Note: the PDK is modified. The flow below ran on ASAP7 with modified .lib files, in which the cells' delays, pin capacitances and power were randomly rescaled. The results are therefore not those of the original ASAP7. The other PDK files (.lef, .gds, wire RC) are unchanged.

[src/rtl/rr_mux_arbiter_if.sv]
// rtl/rr_mux_arbiter_if.sv - requester/mux/consumer bus for rr_mux_arbiter
//
// Purpose: bundles the requester bank, the shared mux select/output and the
// downstream valid/ready handshake of the round-robin mux arbiter.
// Signals:
//   req       N     requester i has a word on mux input i
//   mux_sel   SELW  select driven into the shared mux
//   mux_out   W     shared mux output for mux_sel
//   gnt       N     one-hot pulse, word of requester i taken this edge
//   out_data  W     captured word
//   out_src   SELW  index of requester that produced out_data
//   out_valid 1     out_data/out_src valid
//   out_ready 1     consumer accepts when out_valid & out_ready
// Modports: master = arbiter side, slave = environment side.
interface rr_mux_arbiter_if #(
  parameter int N    = 8,
  parameter int W    = 4,
  parameter int SELW = 3
);
  logic [N-1:0]    req;
  logic [SELW-1:0] mux_sel;
  logic [W-1:0]    mux_out;
  logic [N-1:0]    gnt;
  logic [W-1:0]    out_data;
  logic [SELW-1:0] out_src;
  logic            out_valid;
  logic            out_ready;

  modport master (
    input  req,
    input  mux_out,
    input  out_ready,
    output mux_sel,
    output gnt,
    output out_data,
    output out_src,
    output out_valid
  );

  modport slave (
    output req,
    output mux_out,
    output out_ready,
    input  mux_sel,
    input  gnt,
    input  out_data,
    input  out_src,
    input  out_valid
  );
endinterface

[src/rtl/rr_mux_arbiter.sv]
// rtl/rr_mux_arbiter.sv - round-robin arbiter sharing one N:1 mux among N requesters
//
// Purpose: picks one requester per cycle in round-robin order, steers the
// shared mux to it, captures the selected word into an output register and
// presents it downstream with a valid/ready handshake.
// Ports:
//   clk    in  clock, all state updates on rising edge
//   reset  in  synchronous, active-high; discards any pending word
//   bus    master modport of rr_mux_arbiter_if (req, mux_sel, mux_out, gnt,
//          out_data, out_src, out_valid, out_ready)
module rr_mux_arbiter #(
  parameter int N    = 8,
  parameter int W    = 4,
  parameter int SELW = 3
) (
  input  logic              clk,
  input  logic              reset,
  rr_mux_arbiter_if.master  bus
);

  typedef enum logic {IDLE, BUSY} state_t;

  state_t          state_q, state_d;
  logic [SELW-1:0] ptr_q, ptr_d;
  logic [SELW-1:0] held_q, held_d;
  logic [SELW-1:0] src_q, src_d;
  logic [W-1:0]    data_q, data_d;
  logic            valid_q, valid_d;

  logic [SELW-1:0] winner;
  logic [SELW-1:0] idx;
  logic            any_req;
  logic            take;

  // Scan offsets from far to near so the nearest requester at or after ptr
  // is the last assignment and therefore wins. Index arithmetic wraps
  // naturally because N is a power of two.
  always_comb begin
    winner  = ptr_q;
    idx     = ptr_q;
    any_req = 1'b0;
    for (int k = N - 1; k >= 0; k--) begin
      idx = ptr_q + SELW'(k);
      if (bus.req[idx]) begin
        winner  = idx;
        any_req = 1'b1;
      end
    end
  end

  // Reset is folded in so nothing is reported as taken on a reset edge.
  assign take = any_req & ~reset &
                ((state_q == IDLE) | (valid_q & bus.out_ready));

  always_comb begin
    bus.gnt = '0;
    if (take) begin
      bus.gnt[winner] = 1'b1;
    end
  end

  // Hold the last winner when idle or stalled so the mux input stays put.
  assign bus.mux_sel = take ? winner : held_q;

  always_comb begin
    state_d = state_q;
    ptr_d   = ptr_q;
    held_d  = held_q;
    src_d   = src_q;
    data_d  = data_q;
    valid_d = valid_q;
    if (take) begin
      data_d  = bus.mux_out;
      src_d   = winner;
      valid_d = 1'b1;
      ptr_d   = winner + SELW'(1);
      held_d  = winner;
      state_d = BUSY;
    end else if ((state_q == BUSY) && bus.out_ready) begin
      // Word consumed and nobody waiting.
      valid_d = 1'b0;
      state_d = IDLE;
    end
  end

  always_ff @(posedge clk) begin
    if (reset) begin
      state_q <= IDLE;
      ptr_q   <= '0;
      held_q  <= '0;
      src_q   <= '0;
      data_q  <= '0;
      valid_q <= 1'b0;
    end else begin
      state_q <= state_d;
      ptr_q   <= ptr_d;
      held_q  <= held_d;
      src_q   <= src_d;
      data_q  <= data_d;
      valid_q <= valid_d;
    end
  end

  assign bus.out_data  = data_q;
  assign bus.out_src   = src_q;
  assign bus.out_valid = valid_q;

endmodule

[src/flat_wrapper.sv]
// flat-port wrapper written by rule: the top's interface ports become plain ports
module rr_mux_arbiter_flat 
#(
  parameter int N    = 8,
  parameter int W    = 4,
  parameter int SELW = 3
)
  (clk, reset, bus_req, bus_mux_out, bus_out_ready, bus_mux_sel, bus_gnt, bus_out_data, bus_out_src, bus_out_valid);
  rr_mux_arbiter_if #(.N(N), .W(W), .SELW(SELW)) bus_i ();
  input  logic clk;
  input  logic reset;
  input wire logic [$bits(bus_i.req)-1:0] bus_req;
  input wire logic [$bits(bus_i.mux_out)-1:0] bus_mux_out;
  input wire logic [$bits(bus_i.out_ready)-1:0] bus_out_ready;
  output wire logic [$bits(bus_i.mux_sel)-1:0] bus_mux_sel;
  output wire logic [$bits(bus_i.gnt)-1:0] bus_gnt;
  output wire logic [$bits(bus_i.out_data)-1:0] bus_out_data;
  output wire logic [$bits(bus_i.out_src)-1:0] bus_out_src;
  output wire logic [$bits(bus_i.out_valid)-1:0] bus_out_valid;
  assign bus_i.req = bus_req;
  assign bus_i.mux_out = bus_mux_out;
  assign bus_i.out_ready = bus_out_ready;
  assign bus_mux_sel = bus_i.mux_sel;
  assign bus_gnt = bus_i.gnt;
  assign bus_out_data = bus_i.out_data;
  assign bus_out_src = bus_i.out_src;
  assign bus_out_valid = bus_i.out_valid;
  rr_mux_arbiter #(.N(N), .W(W), .SELW(SELW)) u_core (.clk(clk), .reset(reset), .bus(bus_i));
endmodule
[config.mk]
export PLATFORM = asap7
export DESIGN_NAME = rr_mux_arbiter_flat
export DESIGN_NICKNAME = d
export VERILOG_FILES = /design/src/rtl/rr_mux_arbiter_if.sv /design/src/rtl/rr_mux_arbiter.sv /design/src/flat_wrapper.sv
export SDC_FILE = /design/constraint.sdc
export NUM_CORES = 1
export LEC_CHECK = 0
export CORE_UTILIZATION = 60
export CORNER = WC
export DETAILED_ROUTE_END_ITERATION = 10
export DONT_BUFFER_PORTS = 1
export PLACE_DENSITY = 0.78
export SLEW_MARGIN = 20
export SYNTH_ARGS = -nofsm -noshare
export SYNTH_HDL_FRONTEND = slang
export SYNTH_SLANG_ARGS = --single-unit
export WC_NLDM_LIB_FILES = /design/modified/asap7sc7p5t_AO_RVT_SS_nldm_211120.lib /design/modified/asap7sc7p5t_INVBUF_RVT_SS_nldm_220122.lib /design/modified/asap7sc7p5t_OA_RVT_SS_nldm_211120.lib /design/modified/asap7sc7p5t_SIMPLE_RVT_SS_nldm_211120.lib /design/modified/asap7sc7p5t_SEQ_RVT_SS_nldm_220123.lib
[constraint.sdc]
# times in ps, capacitances in fF
create_clock -name clk -period 1111 [get_ports clk]
set_clock_uncertainty 10 [all_clocks]
set_input_delay 111.1 -clock clk [delete_from_list [all_inputs] [get_ports clk]]
set_output_delay 111.1 -clock clk [all_outputs]
set_load 2 [all_outputs]
[asap7_excerpts/config.mk]
# Excerpt of asap7/config.mk
# A value set with ?= is a default, which the design's own settings replace.
export DONT_USE_CELLS          = *x1p*_ASAP7* *xp*_ASAP7*
export DONT_USE_CELLS          += SDF* ICG*
export PLACE_DENSITY ?= 0.60
export MIN_ROUTING_LAYER       ?= M2
export MIN_CLK_ROUTING_LAYER   ?= M4
export MAX_ROUTING_LAYER       ?= M7
[asap7_excerpts/tech.lef]
# Excerpt of asap7/lef/asap7_tech_1x_201209.lef
LAYER M2
  TYPE ROUTING ;
  DIRECTION HORIZONTAL ;
  WIDTH 0.018 ;
  PITCH 0.045 0.036 ;
END M2
LAYER M3
  TYPE ROUTING ;
  DIRECTION VERTICAL ;
  PITCH 0.036 ;
  WIDTH 0.018 ;
END M3
LAYER M4
  TYPE ROUTING ;
  DIRECTION HORIZONTAL ;
  PITCH 0.048 ;
  WIDTH 0.024 ;
END M4
LAYER M5
  TYPE ROUTING ;
  DIRECTION VERTICAL ;
  PITCH 0.048 ;
  WIDTH 0.024 ;
END M5
LAYER M6
  TYPE ROUTING ;
  DIRECTION HORIZONTAL ;
  PITCH 0.064 ;
  WIDTH 0.032 ;
END M6
LAYER M7
  TYPE ROUTING ;
  DIRECTION VERTICAL ;
  PITCH 0.064 ;
  WIDTH 0.032 ;
  TYPE ROUTING ;
  DIRECTION VERTICAL ;
END M7
# Excerpt of asap7/lef/asap7sc7p5t_28_R_1x_220121a.lef
SITE asap7sc7p5t
  CLASS CORE ;
  SIZE 0.054 BY 0.270 ;
END asap7sc7p5t
[asap7_excerpts/setRC.tcl]
# Excerpt of asap7/setRC.tcl
# kohm/um and fF/um, for estimates until the routed wires are extracted.
set_layer_rc -layer M2 -resistance 4.62311E-02 -capacitance 1.84542E-01
set_layer_rc -layer M3 -resistance 3.63251E-02 -capacitance 1.53955E-01
set_layer_rc -layer M4 -resistance 2.03083E-02 -capacitance 1.89434E-01
set_layer_rc -layer M5 -resistance 1.93005E-02 -capacitance 1.71593E-01
set_layer_rc -layer M6 -resistance 1.18619E-02 -capacitance 1.76146E-01
set_layer_rc -layer M7 -resistance 1.25311E-02 -capacitance 1.47030E-01
set_wire_rc -signal -resistance 3.23151E-02 -capacitance 1.73323E-01
set_wire_rc -clock -resistance 5.13971E-02 -capacitance 1.44549E-01
[asap7_excerpts/modified/cells.lib]
/* Modified .lib (not the original ASAP7 values) */
/* An excerpt, not the whole library; the values are the modified ones that the flow read. Cells:
   for some kinds of gate, the type with the most total area after synthesis of run 1. Some cells of
   the worst setup path after layout of run 1 are included. Some of that path's arcs have their
   delay table, with only the index points near the path's slews and loads. Of an arc's conditions,
   only those that set its delay on the path are kept. The other tables are samples, cut to their
   first index points. All files have the units and conditions of the first. Everything else is left
   out. */
/* /design/modified/asap7sc7p5t_AO_RVT_SS_nldm_211120.lib (modified) */
library (asap7sc7p5t_AO_RVT_SS_nldm_211120) {
  delay_model : table_lookup;
  capacitive_load_unit (1,ff);
  leakage_power_unit : "1pW";
  time_unit : "1ps";
  voltage_unit : "1V";
  nom_voltage : 0.63;
  lu_table_template (delay_template_7x7_x1) {
    variable_1 : input_net_transition;
    variable_2 : total_output_net_capacitance;
  }
  cell (AO21x1_ASAP7_75t_R) {
    area : 0.08748;
    leakage_power () {
      value : 893.519;
    }
    pin (Y) {
      direction : output;
      function : "(A1 * A2) + (B)";
    }
    pin (A1) {
      direction : input;
      capacitance : 0.44762;
      rise_capacitance : 0.44762;
      fall_capacitance : 0.441142;
    }
    pin (A2) {
      direction : input;
      capacitance : 0.459579;
      rise_capacitance : 0.459372;
      fall_capacitance : 0.459579;
    }
    pin (B) {
      direction : input;
      capacitance : 0.460353;
      rise_capacitance : 0.457047;
      fall_capacitance : 0.460353;
    }
  }
  cell (AO221x1_ASAP7_75t_R) {
    area : 0.1458;
    pin (Y) {
      direction : output;
      function : "(A1 * A2) + (B1 * B2) + (C)";
      timing () {
        related_pin : "B1";
        timing_sense : positive_unate;
        timing_type : combinational;
        when : "(A1 * !A2 * B2 * !C)";
        cell_fall (delay_template_7x7_x1) {
          index_1 ("10, 20, 40, 80");
          index_2 ("5.76, 11.52, 23.04");
          values ( \
            "77.5719, 108.174, 168.053", \
            "80.003, 110.634, 170.498", \
            "85.8449, 116.499, 176.365", \
            "96.2036, 126.676, 186.516" \
          );
        }
      }
    }
    pin (A1) {
      direction : input;
      capacitance : 0.380325;
      rise_capacitance : 0.377858;
      fall_capacitance : 0.380325;
    }
    pin (A2) {
      direction : input;
      capacitance : 0.352061;
      rise_capacitance : 0.35127;
      fall_capacitance : 0.352061;
    }
    pin (B1) {
      direction : input;
      capacitance : 0.420781;
      rise_capacitance : 0.420684;
      fall_capacitance : 0.420781;
    }
    pin (B2) {
      direction : input;
      capacitance : 0.392423;
      rise_capacitance : 0.392423;
      fall_capacitance : 0.388864;
    }
    pin (C) {
      direction : input;
      capacitance : 0.389669;
      rise_capacitance : 0.386023;
      fall_capacitance : 0.389669;
    }
  }
}
/* /design/modified/asap7sc7p5t_INVBUF_RVT_SS_nldm_220122.lib (modified) */
library (asap7sc7p5t_INVBUF_RVT_SS_nldm_211120) {
  lu_table_template (delay_template_7x7_x1) {
    variable_1 : input_net_transition;
    variable_2 : total_output_net_capacitance;
  }
  cell (BUFx2_ASAP7_75t_R) {
    area : 0.0729;
    leakage_power () {
      value : 1508.72;
    }
    pin (Y) {
      direction : output;
      function : "A";
      timing () {
        related_pin : "A";
        timing_sense : positive_unate;
        timing_type : combinational;
        cell_rise (delay_template_7x7_x1) {
          index_1 ("80, 160, 320");
          index_2 ("5.76, 11.52");
          values ( \
            "78.9201, 102.717", \
            "97.2651, 121.205", \
            "122.988, 146.611" \
          );
        }
      }
    }
    pin (A) {
      direction : input;
      capacitance : 0.55715;
      rise_capacitance : 0.55715;
      fall_capacitance : 0.557013;
    }
  }
  cell (INVx1_ASAP7_75t_R) {
    area : 0.04374;
    leakage_power () {
      value : 275.792;
    }
    pin (Y) {
      direction : output;
      function : "!A";
      timing () {
        related_pin : "A";
        timing_sense : negative_unate;
        timing_type : combinational;
        cell_rise (delay_template_7x7_x1) {
          index_1 ("5, 10, 20");
          index_2 ("0.72, 1.44, 2.88");
          values ( \
            "8.44563, 12.4298, 20.2969", \
            "9.94968, 13.9613, 21.8374", \
            "12.9285, 17.0245, 24.9183" \
          );
        }
      }
    }
    pin (A) {
      direction : input;
      capacitance : 0.578766;
      rise_capacitance : 0.578766;
      fall_capacitance : 0.578112;
    }
  }
}
/* /design/modified/asap7sc7p5t_OA_RVT_SS_nldm_211120.lib (modified) */
library (asap7sc7p5t_OA_RVT_SS_nldm_211120) {
  lu_table_template (delay_template_7x7_x1) {
    variable_1 : input_net_transition;
    variable_2 : total_output_net_capacitance;
  }
  power_lut_template (power_template_7x7_x1) {
    variable_1 : input_transition_time;
    variable_2 : total_output_net_capacitance;
  }
  cell (OA211x2_ASAP7_75t_R) {
    area : 0.11664;
    leakage_power () {
      value : 1481.52;
    }
    pin (Y) {
      direction : output;
      function : "(A1 * B * C) + (A2 * B * C)";
      timing () {
        related_pin : "B";
        timing_sense : positive_unate;
        timing_type : combinational;
        when : "(A1 * A2 * C)";
        cell_fall (delay_template_7x7_x1) {
          index_1 ("20, 40");
          index_2 ("1.44, 2.88");
          values ( \
            "59.2986, 65.708", \
            "66.5338, 72.9388" \
          );
        }
      }
      internal_power () {
        related_pin : "C";
        when : "(!A1 * A2 * B)";
        rise_power (power_template_7x7_x1) {
          index_1 ("5, 10, 20");
          index_2 ("1.44, 2.88, 5.76");
          values ( \
            "0.138436, 0.142064, 0.147222", \
            "0.137785, 0.141423, 0.146629", \
            "0.136639, 0.140566, 0.145699" \
          );
        }
      }
    }
    pin (A1) {
      direction : input;
      capacitance : 0.398216;
      rise_capacitance : 0.396048;
      fall_capacitance : 0.398216;
    }
    pin (A2) {
      direction : input;
      capacitance : 0.423635;
      rise_capacitance : 0.423635;
      fall_capacitance : 0.423239;
    }
    pin (B) {
      direction : input;
      capacitance : 0.321149;
      rise_capacitance : 0.321149;
      fall_capacitance : 0.316743;
    }
    pin (C) {
      direction : input;
      capacitance : 0.330137;
      rise_capacitance : 0.330137;
      fall_capacitance : 0.324077;
    }
  }
}
/* /design/modified/asap7sc7p5t_SIMPLE_RVT_SS_nldm_211120.lib (modified) */
library (asap7sc7p5t_SIMPLE_RVT_SS_nldm_211120) {
  lu_table_template (delay_template_7x7_x1) {
    variable_1 : input_net_transition;
    variable_2 : total_output_net_capacitance;
  }
  power_lut_template (power_template_7x7_x1) {
    variable_1 : input_transition_time;
    variable_2 : total_output_net_capacitance;
  }
  cell (AND3x1_ASAP7_75t_R) {
    area : 0.08748;
    leakage_power () {
      value : 723.744;
    }
    pin (Y) {
      direction : output;
      function : "(A * B * C)";
      timing () {
        related_pin : "A";
        timing_sense : positive_unate;
        timing_type : combinational;
        cell_rise (delay_template_7x7_x1) {
          index_1 ("5, 10");
          index_2 ("0.72, 1.44, 2.88");
          values ( \
            "22.6541, 26.7752, 33.9247", \
            "23.5092, 27.606, 34.776" \
          );
        }
      }
      internal_power () {
        related_pin : "C";
        rise_power (power_template_7x7_x1) {
          index_1 ("5, 10");
          index_2 ("0.72, 1.44");
          values ( \
            "0.0565397, 0.0586407", \
            "0.0551904, 0.0572447" \
          );
        }
      }
    }
    pin (A) {
      direction : input;
      capacitance : 0.581588;
      rise_capacitance : 0.579869;
      fall_capacitance : 0.581588;
    }
    pin (B) {
      direction : input;
      capacitance : 0.541801;
      rise_capacitance : 0.541801;
      fall_capacitance : 0.532103;
    }
    pin (C) {
      direction : input;
      capacitance : 0.540964;
      rise_capacitance : 0.540964;
      fall_capacitance : 0.529392;
    }
  }
  cell (NAND2x1_ASAP7_75t_R) {
    area : 0.08748;
    leakage_power () {
      value : 785.323;
    }
    pin (Y) {
      direction : output;
      function : "(!A) + (!B)";
    }
    pin (A) {
      direction : input;
      capacitance : 1.03589;
      rise_capacitance : 1.03589;
      fall_capacitance : 0.99951;
    }
    pin (B) {
      direction : input;
      capacitance : 1.03538;
      rise_capacitance : 1.03527;
      fall_capacitance : 1.03538;
    }
  }
  cell (NAND2x2_ASAP7_75t_R) {
    area : 0.1458;
    pin (Y) {
      direction : output;
      function : "(!A) + (!B)";
      timing () {
        related_pin : "A";
        timing_sense : negative_unate;
        timing_type : combinational;
        cell_rise (delay_template_7x7_x1) {
          index_1 ("20, 40, 80");
          index_2 ("1.44, 2.88");
          values ( \
            "27.4138, 33.923", \
            "36.5986, 44.104", \
            "49.1719, 59.5058" \
          );
        }
      }
    }
    pin (A) {
      direction : input;
      capacitance : 2.00617;
      rise_capacitance : 2.00617;
      fall_capacitance : 1.93797;
    }
    pin (B) {
      direction : input;
      capacitance : 2.14026;
      rise_capacitance : 2.14026;
      fall_capacitance : 2.13768;
    }
  }
  cell (NOR3x1_ASAP7_75t_R) {
    area : 0.16038;
    leakage_power () {
      value : 1009.15;
    }
    pin (Y) {
      direction : output;
      function : "(!A * !B * !C)";
      timing () {
        related_pin : "B";
        timing_sense : negative_unate;
        timing_type : combinational;
        cell_fall (delay_template_7x7_x1) {
          index_1 ("40, 80");
          index_2 ("0.72, 1.44, 2.88");
          values ( \
            "31.0653, 36.1179, 45.0936", \
            "42.5907, 49.6222, 61.3398" \
          );
        }
      }
    }
    pin (A) {
      direction : input;
      capacitance : 1.26138;
      rise_capacitance : 1.26138;
      fall_capacitance : 1.25659;
    }
    pin (B) {
      direction : input;
      capacitance : 1.22273;
      rise_capacitance : 1.18607;
      fall_capacitance : 1.22273;
    }
    pin (C) {
      direction : input;
      capacitance : 1.1767;
      rise_capacitance : 1.13286;
      fall_capacitance : 1.1767;
    }
  }
  cell (OR3x1_ASAP7_75t_R) {
    area : 0.08748;
    leakage_power () {
      value : 660.957;
    }
    pin (Y) {
      direction : output;
      function : "(A) + (B) + (C)";
    }
    pin (A) {
      direction : input;
      capacitance : 0.659015;
      rise_capacitance : 0.659015;
      fall_capacitance : 0.658127;
    }
    pin (B) {
      direction : input;
      capacitance : 0.613084;
      rise_capacitance : 0.605171;
      fall_capacitance : 0.613084;
    }
    pin (C) {
      direction : input;
      capacitance : 0.613709;
      rise_capacitance : 0.602988;
      fall_capacitance : 0.613709;
    }
  }
  cell (OR4x1_ASAP7_75t_R) {
    area : 0.10206;
    pin (Y) {
      direction : output;
      function : "(A) + (B) + (C) + (D)";
      timing () {
        related_pin : "A";
        timing_sense : positive_unate;
        timing_type : combinational;
        cell_fall (delay_template_7x7_x1) {
          index_1 ("10, 20, 40");
          index_2 ("0.72, 1.44, 2.88");
          values ( \
            "53.1926, 59.8308, 70.4339", \
            "54.9881, 61.6074, 72.219", \
            "60.1008, 66.7095, 77.3003" \
          );
        }
      }
    }
    pin (A) {
      direction : input;
      capacitance : 0.664786;
      rise_capacitance : 0.664786;
      fall_capacitance : 0.661404;
    }
    pin (B) {
      direction : input;
      capacitance : 0.611856;
      rise_capacitance : 0.604177;
      fall_capacitance : 0.611856;
    }
    pin (C) {
      direction : input;
      capacitance : 0.607024;
      rise_capacitance : 0.597536;
      fall_capacitance : 0.607024;
    }
    pin (D) {
      direction : input;
      capacitance : 0.629935;
      rise_capacitance : 0.618349;
      fall_capacitance : 0.629935;
    }
  }
  cell (XNOR2x2_ASAP7_75t_R) {
    area : 0.16038;
    leakage_power () {
      value : 1803.98;
    }
    pin (Y) {
      direction : output;
      function : "(A * B) + (!A * !B)";
      timing () {
        related_pin : "A";
        timing_sense : positive_unate;
        timing_type : combinational;
        when : "B";
        cell_rise (delay_template_7x7_x1) {
          index_1 ("5, 10");
          index_2 ("1.44, 2.88, 5.76");
          values ( \
            "43.505, 51.5338, 65.4063", \
            "45.3105, 53.3421, 67.216" \
          );
        }
      }
    }
    pin (A) {
      direction : input;
      capacitance : 1.1548;
      rise_capacitance : 1.15376;
      fall_capacitance : 1.1548;
    }
    pin (B) {
      direction : input;
      capacitance : 1.09925;
      rise_capacitance : 1.09925;
      fall_capacitance : 0.990269;
    }
  }
}
/* /design/modified/asap7sc7p5t_SEQ_RVT_SS_nldm_220123.lib (modified) */
library (asap7sc7p5t_SEQ_RVT_SS_nldm_220123) {
  lu_table_template (delay_template_7x7) {
    variable_1 : input_net_transition;
    variable_2 : total_output_net_capacitance;
  }
  power_lut_template (passive_power_template_7x1) {
    variable_1 : input_transition_time;
  }
  cell (DFFHQNx1_ASAP7_75t_R) {
    area : 0.2916;
    leakage_power () {
      value : 1920.43;
    }
    pin (QN) {
      direction : output;
      function : "IQN";
      timing () {
        related_pin : "CLK";
        timing_sense : non_unate;
        timing_type : rising_edge;
        cell_rise (delay_template_7x7) {
          index_1 ("20, 40, 80, 160");
          index_2 ("11.52, 23.04, 46.08");
          values ( \
            "124.444, 184.339, 303.59", \
            "129.952, 189.858, 309.089", \
            "138.34, 198.233, 317.488", \
            "150.266, 210.146, 329.399" \
          );
        }
      }
    }
    pin (CLK) {
      direction : input;
      capacitance : 0.571697;
      rise_capacitance : 0.571606;
      fall_capacitance : 0.571697;
      internal_power () {
        when : "(!D * !QN)";
        fall_power (passive_power_template_7x1) {
          index_1 ("5, 10, 20");
          values ( \
            "0.43325, 0.431231, 0.427298" \
          );
        }
      }
    }
    pin (D) {
      direction : input;
      capacitance : 0.671649;
      rise_capacitance : 0.671649;
      fall_capacitance : 0.663881;
    }
    ff (IQN,IQNN) {
      clocked_on : "CLK";
      next_state : "!D";
    }
  }
}
The following results are with the modified .lib, not the original.
* After elaboration in Yosys (flattened, before gate mapping) *
Cells that the tools add are included.

operators by class
  $add $sub $neg = 8
  multiply operators = 0
  divide/modulo/power cells = 0
  order comparisons = 10
  equality and inequality tests = 0
  shift-type cells = 0
  mux-type cells = 38
  bitwise operators = 6
  reductions and logical operators = 3

operators with widths
  operator               count
  $lt A3 B4 Y1 const B   9
  $mux W3                9
  $bmux W1 S3            8
  $mux W1                19
  $add A3 B3 Y3 const B  4
  $mux W8                1
  $add A3 B1 Y3 const B  2
  $add A3 B2 Y3 const B  2
  $and A1 B1 Y1          3
  $demux W1 S3           1
  $ge A3 B1 Y1 const B   1
  $logic_and A1 B1 Y1    2
  $not A1 Y1             2
  $reduce_bool A2 Y1     1
  $or A1 B1 Y1           1

word-level totals
  register bits after elaboration = 14
  latch bits = 0
  memory bits (writable) = 0
  bits in read-only memories = 0
  bits of input ports = 15
  output and inout bits = 19
  word-level logic and storage cells = 70
  memories kept = 0

* Depth between registers and ports, before layout *
Gate-level depths: netlist of run 1.

  depth in word-level cells = 16
  gate-level depth with buffers = 12
  mapped depth without buffers = 9

* Worst setup path after synthesis of run 1 *
No wires, ideal clock.

  path type = register to output
  start = reg u_core.ptr_q[1]
  end = out bus_mux_sel[1]
  arrival = 591.9 ps
  required time = 989.9 ps
  path slack = 398.0 ps
  cell stages (with the launch flop) = 12
  path buffers = 2
  cells stage by stage = DFFHQNx1 > BUFx12f > NAND2x1 > OA211x2 > OR3x1 > OA211x2 > AO221x1 > AO32x1 > AO221x1 > BUFx6f > OR2x2 > OA21x2

between the ends
  word-level cells in the longest chain between the ends = 14
  elaborated cells between the ends (all ways) = 42

RTL lines
  element                        line                  RTL
  start, declared                rr_mux_arbiter.sv:24  logic [SELW-1:0] ptr_q, ptr_d;
  start signal, assigned         rr_mux_arbiter.sv:96  ptr_q <= ptr_d;
  $add A3 B3 Y3                  rr_mux_arbiter.sv:43  idx = ptr_q + SELW'(k);
  $bmux W1 S3                    rr_mux_arbiter.sv:44  if (bus.req[idx]) begin
  $mux W1 (implied by the code)  rr_mux_arbiter.sv:44
  $mux W1 (8 in a row)           rr_mux_arbiter.sv:44
  $and A1 B1 Y1 (2 in a row)     rr_mux_arbiter.sv:52  assign take = any_req & ~reset &
  $mux W3 (*)                    rr_mux_arbiter.sv:63  assign bus.mux_sel = take ? winner : held_q;
  end, declared                  flat_wrapper.sv:15    output wire logic [$bits(bus_i.mux_sel)-1:0] bus_mux_sel;

Mark *: on every way between the ends. The rest lies on a longest branch, timed or not. The select of a mux whose other input is x is not followed.

* Worst setup path in the final report of run 1 *
Same ends and word-level chain as after synthesis.

* Cells and area after synthesis of run 1, for the excerpt's cell types *
cells by type
  library cell                   count  area of all instances (µm²)
  DFFHQNx1                       14     4.082
  OA211x2                        18     2.100
  AND3x1                         15     1.312
  AO21x1                         15     1.312
  INVx1                          26     1.137
  NAND2x1                        13     1.137
  OR3x1                          13     1.137
  XNOR2x2                        7      1.123
  NOR3x1                         3      0.481
  AO221x1                        3      0.437
  BUFx2                          6      0.437
  OR4x1                          2      0.204
  NAND2x2                        1      0.146
  types not in the excerpt (20)  59     6.401
  total                          195    21.447

* Cell delays on the worst setup path of the routed design of run 1 *
Loads are pin plus wire capacitance. Wire resistance can move a delay away from a plain table lookup.

launch
  path type = register to output
  clock arrival at the launching flip-flop = 85.1 ps

arc by arc
  library cell  timing arc  transitions  wire delay to the input (ps)  input slew (ps)  output load (fF)  cell delay (ps)  arrival at the output (ps)
  DFFHQNx1      CLK->QN     rise->rise   0.0                           56.7             14.16             146.3            231.4
  BUFx2         A->Y        rise->rise   1.6                           179.6            10.88             120.8            353.8
  NAND2x1       A->Y        rise->fall   2.0                           112.4            0.92              37.2             393.0
  OA211x2       B->Y        fall->fall   0.1                           36.0             1.66              66.0             459.1
  OR3x2         C->Y        fall->fall   0.2                           26.4             4.85              75.2             534.5
  NAND2x2       A->Y        fall->rise   0.7                           44.7             2.51              43.9             579.0
  NOR3x1        B->Y        rise->fall   0.2                           49.8             0.74              34.0             613.2
  OR4x1         A->Y        fall->fall   0.1                           36.0             0.64              58.3             671.5
  AO221x1       B1->Y       fall->fall   0.1                           22.1             8.86              96.5             768.1
  OR2x2         A->Y        fall->fall   1.0                           110.9            1.05              57.3             826.4
  OA21x2        B->Y        fall->fall   0.0                           20.3             2.15              33.6             860.0

end of the path
  arrival = 860.2 ps
  required time = 989.9 ps
  path slack = 129.7 ps

The following results are with the modified .lib, not the original.
==> flow_summary.yaml, run 1 <==
sta:
  setup_tns_ps: 0
  final_max_slew_viol_count: 0
  finalCritPeriodShare_pct: 88.3
  rsz0062_at_grt: "no"
  worst_slew_pin_slew_ps: 186
  setup_violations: 0
  slew_headroom_pct: 41.8
  fmax_mhz: 1020
  hold_viol: 0
  period_needed_ps: 981
logic_synthesis:
  async_flop_share_pct: 0
  ys_seq_elements: 14
  ys_top_cells_by_area: "DFFHQNx1, OA211x2, AND3x1"
  yosysMostFrequentCell: "INVx1"
  synth_area_leader_cell: "DFFHQNx1"
  syn_avg_cell_area_um2: 0.110
  syn_nets: 210
  synthFlopType: "DFFHQNx1"
  synth.top_cell.area_share_pct: 19.0
  synth_area_um2: 21.4
  yosysWarnings: 1
  synth_common_cells: "INVx1, OA211x2, AND3x1, AO21x1"
  netlist_instances: 195
  yosysSeqAreaShare_pct: 19.0
  synthDistinctLibCells: 33
worst_setup_path:
  startpoint: "u_core.ptr_q[1]"
  start_kind: "flop"
  reg2reg_from: "u_core.ptr_q[1]"
  path_max_fanout: 18
  end_kind: "output port"
  crit_arrival_ps: 860
  crit_type: "reg2out"
  critical_path_required_ps: 990
global_routing:
  grt.m2_usage_pct: 19.3
  grtUsageTotal_pct: 8.41
  grt_pass1_wl_um: 689
  gr-usage-m3_pct: 17.1
  grt_overflow: 0
  grt.busiest_layer: "M2"
  grt_pass1_vias: 1582
  use_m4_pct: 3.76
  grt_max_degree: 19
die:
  dieArea_um2: 63.6
  die_height_um: 7.98
  num_rows: 21
  die_x_um: 7.98
  core_area_um2: 33.7
  pin_count: 34
  start_util_pct: 63.7
routing:
  vias_per_cell: 7.34
  post_drt_wl_per_cell_um: 1.82
  vias: 1711
  drc: 0
  firstDrtPassIters: 4
  drtIter0Drc: 45
  wirelength_um: 425
  postRouteAntennaNets: 0
placement:
  portBuffers: 0
  dpl.hpwl_um: 343
  gp_congestion: 0.525
layout:
  multi_input_area_um2: 15.0
  layout-drive-gt1-share_pct: 33.0
  fillers: 181
  syn2layout_area_growth_pct: 2.45
  nets: 207
  diodes: 0
  regArea_um2: 4.08
job:
  cap_violations: 0
clock_network:
  cts_tree: "built"
  clk_latency_ps: 87
  cts_max_level: 1
  ctsResizeCount: 0
  cts_buffers: 3
  cts-root-buf: "BUFx2"
  path_clk_slew_ps: 57
  cts.path.max_buffers: 2
  numClockSinks: 14
status:
  outcome: "finished clean"
min_path:
  holdCritStartpoint: "bus_mux_out[3]"
  hold_class: "in2reg"
-- repair_timing --
item                       in CTS  in global routing
setup endpoints to repair       0                  0
setup buffers                   0                  0
hold buffers                    1                  1
hold endpoints to repair        2                  1
-- layout make-up --
type | count | share of cell area (%)
Timing Repair Buffer | 3 | 0.995
Tap cell | 42 | 5.57
Sequential cell | 14 | 18.6
Clock inverter | 1 | 0.265
Inverter | 27 | 5.51
Multi-Input combinational cell | 143 | 68.1
Clock buffer | 3 | 0.995
-- registers in the layout, indices dropped and copies added, names as in the netlist --
| register | count |
|---|---|
| u_core.bus.out_data | 4 |
| u_core.ptr_q | 3 |
| u_core.state_q | 1 |
| u_core.held_q | 3 |
| u_core.bus.out_src | 3 |
-- routing by layer --
| layer | up-vias | wire length [um] |
|---|---|---|
| M6 | 0 | 0 |
| M5 | 0 | 11 |
| M3 | 114 | 203 |
| M4 | 20 | 51 |
| M2 | 908 | 158 |
| M1 | 669 | - |
| M7 | - | 0 |
-- worst max-delay path, cell delays in order, from the launching register on --
cell and delay, ps:
DFFHQNx1 146, BUFx2 121, NAND2x1 37, OA211x2 66, OR3x2 75, NAND2x2 44, NOR3x1 34, OR4x1 58
AO221x1 96, OR2x2 57, OA21x2 34
-- cells in the final DEF (no fill, tap or decap), types with 3 or more instances in the layout --
cell / count
OA21x2: 8
AND4x1: 5
BUFx2: 6
XNOR2x2: 7
AND3x1: 15
AO21x1: 15
OAI21x1: 5
NOR2x1: 5
AND2x2: 14
AO221x1: 3
OR2x2: 4
AOI21x1: 3
OA211x2: 18
NAND2x1: 13
INVx1: 26
NOR3x1: 3
OR3x1: 13
DFFHQNx1: 14
-- through the flow --
stage                     std cells  cell area (um2)  util, %  hold WS, ps  worst slack [ps]
after CTS                       232             21.9     65.0         1.59               135
after global routing            233             22.0     65.2         14.8               101
after floorplan                 195             21.4        -         64.8               398
final                           233             22.0     65.2         21.9               130
after detailed placement        227             21.5     64.0         67.5               236
after global placement          227             21.5     64.0         66.5               258
-- path summary, 6_finish.rpt --
| kind | slack, ps | endpoint | depth (start not counted) |
|---|---|---|---|
| setup reg to reg | 305 | u_core.held_q[1] | 10 |
| hold reg to reg | 67 | u_core.held_q[0] | 1 |
| setup / recovery | 130 | bus_mux_sel[1] | 10 |
| hold / removal | 22 | u_core.bus.out_data[3] | 1 |
-- logic make-up after synthesis --
| kind of cell | Yosys count | share of synthesized area [%] |
|---|---|---|
| AND/OR/NAND/NOR | 78 | 34.1 |
| AO/OA/AOI/OAI | 55 | 28.1 |
| XOR/XNOR | 10 | 7.55 |
| buffers and inverters | 38 | 11.2 |
| flip-flops | 14 | 19.0 |
Power of run 1 is left out: the tool's default activity adds up to more than one toggle a clock period on the data nets, which glitch-free logic cannot reach.
==> run 2: changes to the inputs <==
Settings changed: CORE_UTILIZATION 60 to 30, PLACE_DENSITY 0.78 to not set.
The following results are with the modified .lib, not the original.
==> run 2 against run 1 <==
- die area rose by 72%
- largest cell class unchanged
- critical path type unchanged
- clock-buffer cell count unchanged
- non-clock buffer count did not move
- critical path depth did not move
==> flow_summary.yaml, run 2 (synthesized netlist as in run 1, its figures left out) <==
min_path:
  holdCritStartpoint: "bus_mux_out[1]"
  hold_class: "in2reg"
clock_network:
  cts_buffers: 3
  clk_latency_ps: 88
  numClockSinks: 14
  path_clk_slew_ps: 62
  cts.path.max_buffers: 2
  cts-root-buf: "BUFx2"
  cts_tree: "built"
  cts_max_level: 1
  postCtsSetupBuffers: 0
layout:
  diodes: 0
  fillers: 336
  largest_reg_flops: 4
  final_common_cell: "INVx1"
  syn2layout_area_growth_pct: 5.17
  final_cell_mix: "INVx1, OA211x2, AO21x1, AND3x1"
  layout-drive-gt1-share_pct: 33.0
  nets: 207
worst_setup_path:
  start_kind: "flop"
  path_max_fanout: 20
  crit_arrival_ps: 863
  startpoint: "u_core.ptr_q[1]"
  crit_type: "reg2out"
  end_kind: "output port"
  reg2reg_from: "u_core.ptr_q[1]"
  critical_path_required_ps: 990
die:
  die_height_um: 10.5
  core_area_um2: 70.5
  pin_count: 34
  dieArea_um2: 109
  start_util_pct: 30.4
  num_rows: 31
  die_x_um: 10.5
sta:
  period_needed_ps: 984
  hold_viol: 0
  setup_tns_ps: 0
  worst_slew_pin_slew_ps: 199
  finalCritPeriodShare_pct: 88.6
  fin_ws_ps: 127
  holdWs_ps: 18.3
  final_max_slew_viol_count: 0
  setup_violations: 0
  rsz0062_at_grt: "no"
  slew_headroom_pct: 38.0
  fmax_mhz: 1020
global_routing:
  grtUsageTotal_pct: 4.88
  grt_pass1_vias: 1494
  grt_max_degree: 21
  grt_pass1_wl_um: 707
  grt_overflow: 0
status:
  outcome: "finished clean"
placement:
  dp_slack_ps: 237
  dpl.hpwl_um: 343
  gp_congestion: 0.518
  portBuffers: 0
routing:
  vias: 1681
  route.m3.wl_um: 202
  drc: 0
  firstDrtPassIters: 4
  post_drt_wl_per_cell_um: 1.73
  wl_m4_um: 32
  postRouteAntennaNets: 0
  wirelength_um: 437
  drtIter0Drc: 25
  dr.max_layer_used: "M5"
  routedLengthm2_um: 179
  vias_per_cell: 6.64
job:
  cap_violations: 0
run 2: worst paths after layout:
kind	to	slack, ps	depth (start not counted)
setup / recovery	bus_mux_sel[1]	127	10
hold / removal	u_core.bus.out_data[1]	18	1
setup reg to reg	u_core.held_q[1]	302	10
hold reg to reg	u_core.held_q[0]	69	1
run 2: cell type report:
cell class              count  area (um2)  area share [%]
clock buffers               3       0.219           0.970
inverters                  27        1.21            5.37
flip-flops and latches     14        4.08            18.1
well taps                  62        1.81            8.02
clock inverters             1      0.0583           0.259
repair buffers              3       0.219           0.970
multi-input cells         143        15.0            66.3
run 2: per-stage QoR:
step	std cells	util, %	area [um2]
after detailed placement	247	31.4	22.1
after floorplan	195	-	21.4
after global routing	253	32.0	22.6
after global placement	247	31.4	22.1
final	253	32.0	22.6
after CTS	252	31.9	22.5
run 2: routing by layer:
| layer | track usage, % | up-vias |
|---|---|---|
| M1 | - | 669 |
| M2 | 11.2 | 885 |
| M3 | 9.67 | 98 |
| M4 | 1.43 | 29 |
| M5 | 1.38 | 0 |
| M6 | 0 | 0 |
| M7 | 0 | - |
run 2: critical path: stages, from the launching register on:
cell	delay, ps
DFFHQNx1	155
BUFx2	117
NAND2x1	36
OA211x2	64
OR3x1	56
OA211x2	58
AO221x1	47
AO32x1	48
AO221x1	100
OR2x2	57
OA21x2	33
run 2: timing repair:
action	4_1_cts	5_1_grt
hold endpoints to repair	2	1
hold buffers	1	1
gates resized for setup	0	0
Power of run 2 is left out for the same reason.
==> run 3: changes to the inputs <==
Settings changed: RECOVER_POWER set to 100.
Clock period 1111 ps to 920 ps, I/O delays scaled along.
The following results are with the modified .lib, not the original.
==> run 3 against run 2 <==
- sequential cell count unchanged
- core utilization increased by 0.89 points
- die area unchanged
- register-to-register slack lost 110 ps
- cell area increased by 2.8%
- via count up 2.3%
- critical endpoint unchanged
- first-iteration DRC count increased by 52%
- routed wire length is 4.3% higher
==> flow_summary.yaml, run 3 (synthesized netlist as in run 1, its figures left out) <==
clock_network:
  path_clk_slew_ps: 62
  cts.path.max_buffers: 2
  cts_buffers: 3
  cts_tree: "built"
  cts-root-buf: "BUFx2"
  cts_max_level: 1
  numClockSinks: 14
  clk_latency_ps: 87
routing:
  vias_per_cell: 6.59
  vias: 1720
  wirelength_um: 456
  postRouteAntennaNets: 0
  drtIter0Drc: 38
  firstDrtPassIters: 3
  post_drt_wl_per_cell_um: 1.75
  drc: 0
layout:
  diodes: 0
  fillers: 331
  final_cell_mix: "INVx1, OA211x2, AO21x1, AND3x1, AND2x2"
  nets: 215
  final_common_cell: "INVx1"
  layout-drive-gt1-share_pct: 36.2
  syn2layout_area_growth_pct: 8.09
  largest_reg_flops: 4
  final_util_pct: 32.9
sta:
  hold_viol: 0
  final_max_slew_viol_count: 0
  slew_headroom_pct: 41.5
  finalCritPeriodShare_pct: 95.2
  worst_slew_pin_slew_ps: 187
  period_needed_ps: 876
  fmax_mhz: 1140
  setup_violations: 0
  rsz0062_at_grt: "no"
  setup_tns_ps: 0
worst_setup_path:
  path_cells: "INVx1 > OA211x2 > OR3x1 > OA211x2 > AO221x1 > AO32x1 > AO221x1 > OR2x2 > OA21x2"
  path_max_fanout: 15
  crit_family: "compound AO/OA/AOI/OAI gates"
  cp_num_buf_inv: 1
  crit_path_top_delay_cell: "DFFHQNx1"
  max_stage_delay_ps: 128
  critical_path_required_ps: 818
  crit_type: "reg2out"
  path_depth: 9
  reg2regPathDepth: 9
  crit_arrival_ps: 774
  start_kind: "flop"
  end_kind: "output port"
global_routing:
  grtUsageTotal_pct: 4.99
  grt_max_degree: 20
  grt_pass1_vias: 1528
  grt_overflow: 0
  grt_pass1_wl_um: 719
die:
  dieArea_um2: 109
  num_rows: 31
  die_x_um: 10.5
  pin_count: 34
  start_util_pct: 30.4
  die_height_um: 10.5
  core_area_um2: 70.5
power:
  p_leak_nw: 141
  vdd_drop_max_v: 0.00156
  power_mw: 0.164
  power.density_nw_per_um2: 7080
placement:
  portBuffers: 0
  gp_congestion: 0.537
  dpl.hpwl_um: 349
status:
  outcome: "finished clean"
job:
  cap_violations: 0
min_path:
  whs_path_depth: 2
  hold_class: "in2reg"
## run 3: changes by cell type in the layout (fill, tap and decap cells not counted), sizes merged
cell,change
BUF,+8
## run 3: cell type report
cell class	count	area [um2]	share of cell area, %
multi-input cells	143	15.0	64.5
flip-flops and latches	14	4.10	17.7
well taps	62	1.81	7.80
inverters	27	1.21	5.22
repair buffers	11	0.831	3.58
clock buffers	3	0.219	0.943
clock inverters	1	0.0583	0.252
## run 3: timing repair
action                                  4_1_cts  5_1_grt
hold buffers                                  5        0
gates resized for setup                       1        1
pin swaps                                     0        0
setup buffers                                 0        4
endpoints found under the setup margin        7        6
hold endpoints to repair                      7        0
## run 3: per-stage QoR
step                hold WS, ps  area (um2)  worst slack (ps)  instances
floorplan                  64.8        21.4               226        195
global placement           67.4        22.2              74.3        248
detailed placement         68.4        22.2              65.1        248
CTS                        9.46        22.9              1.25        257
global route               5.54        23.2              13.3        261
finish                     9.70        23.2              44.1        261
## run 3: where the power goes
group	switching (mW)	total [mW]	internal, mW
clock network	0.00566	0.00829	0.00262
registers	0.00468	0.0253	0.0206
logic	0.0751	0.131	0.0554
total	0.0854	0.164	0.0787
## run 3: worst register-to-register path: stages (launching register included)
cell and delay (ps):
DFFHQNx1 128, INVx1 72, OA211x2 89, OR3x1 67, NAND2x1 52, AO221x1 45, AO32x1 39, AO221x1 89
XNOR2x1 81, AO21x1 44
## run 3: path summary, 6_finish.rpt
check / startpoint / slack [ps] / endpoint
hold / removal: bus_out_ready / 10 / u_core.state_q
setup / recovery: u_core.ptr_q[0] / 44 / bus_mux_sel[1]
hold reg to reg: u_core.held_q[0] / 68 / u_core.held_q[0]
setup reg to reg: u_core.ptr_q[0] / 194 / u_core.ptr_q[1]
## run 3: layer usage
metal	routed length [um]	track usage, %	vias to the layer above
M4	34	1.40	27
M3	210	9.98	103
M2	182	11.3	905
M1	-	-	685
M5	28	1.57	0
M7	0	0	-
M6	0	0	0
Note: power is estimated with default switching activity, not from simulation.
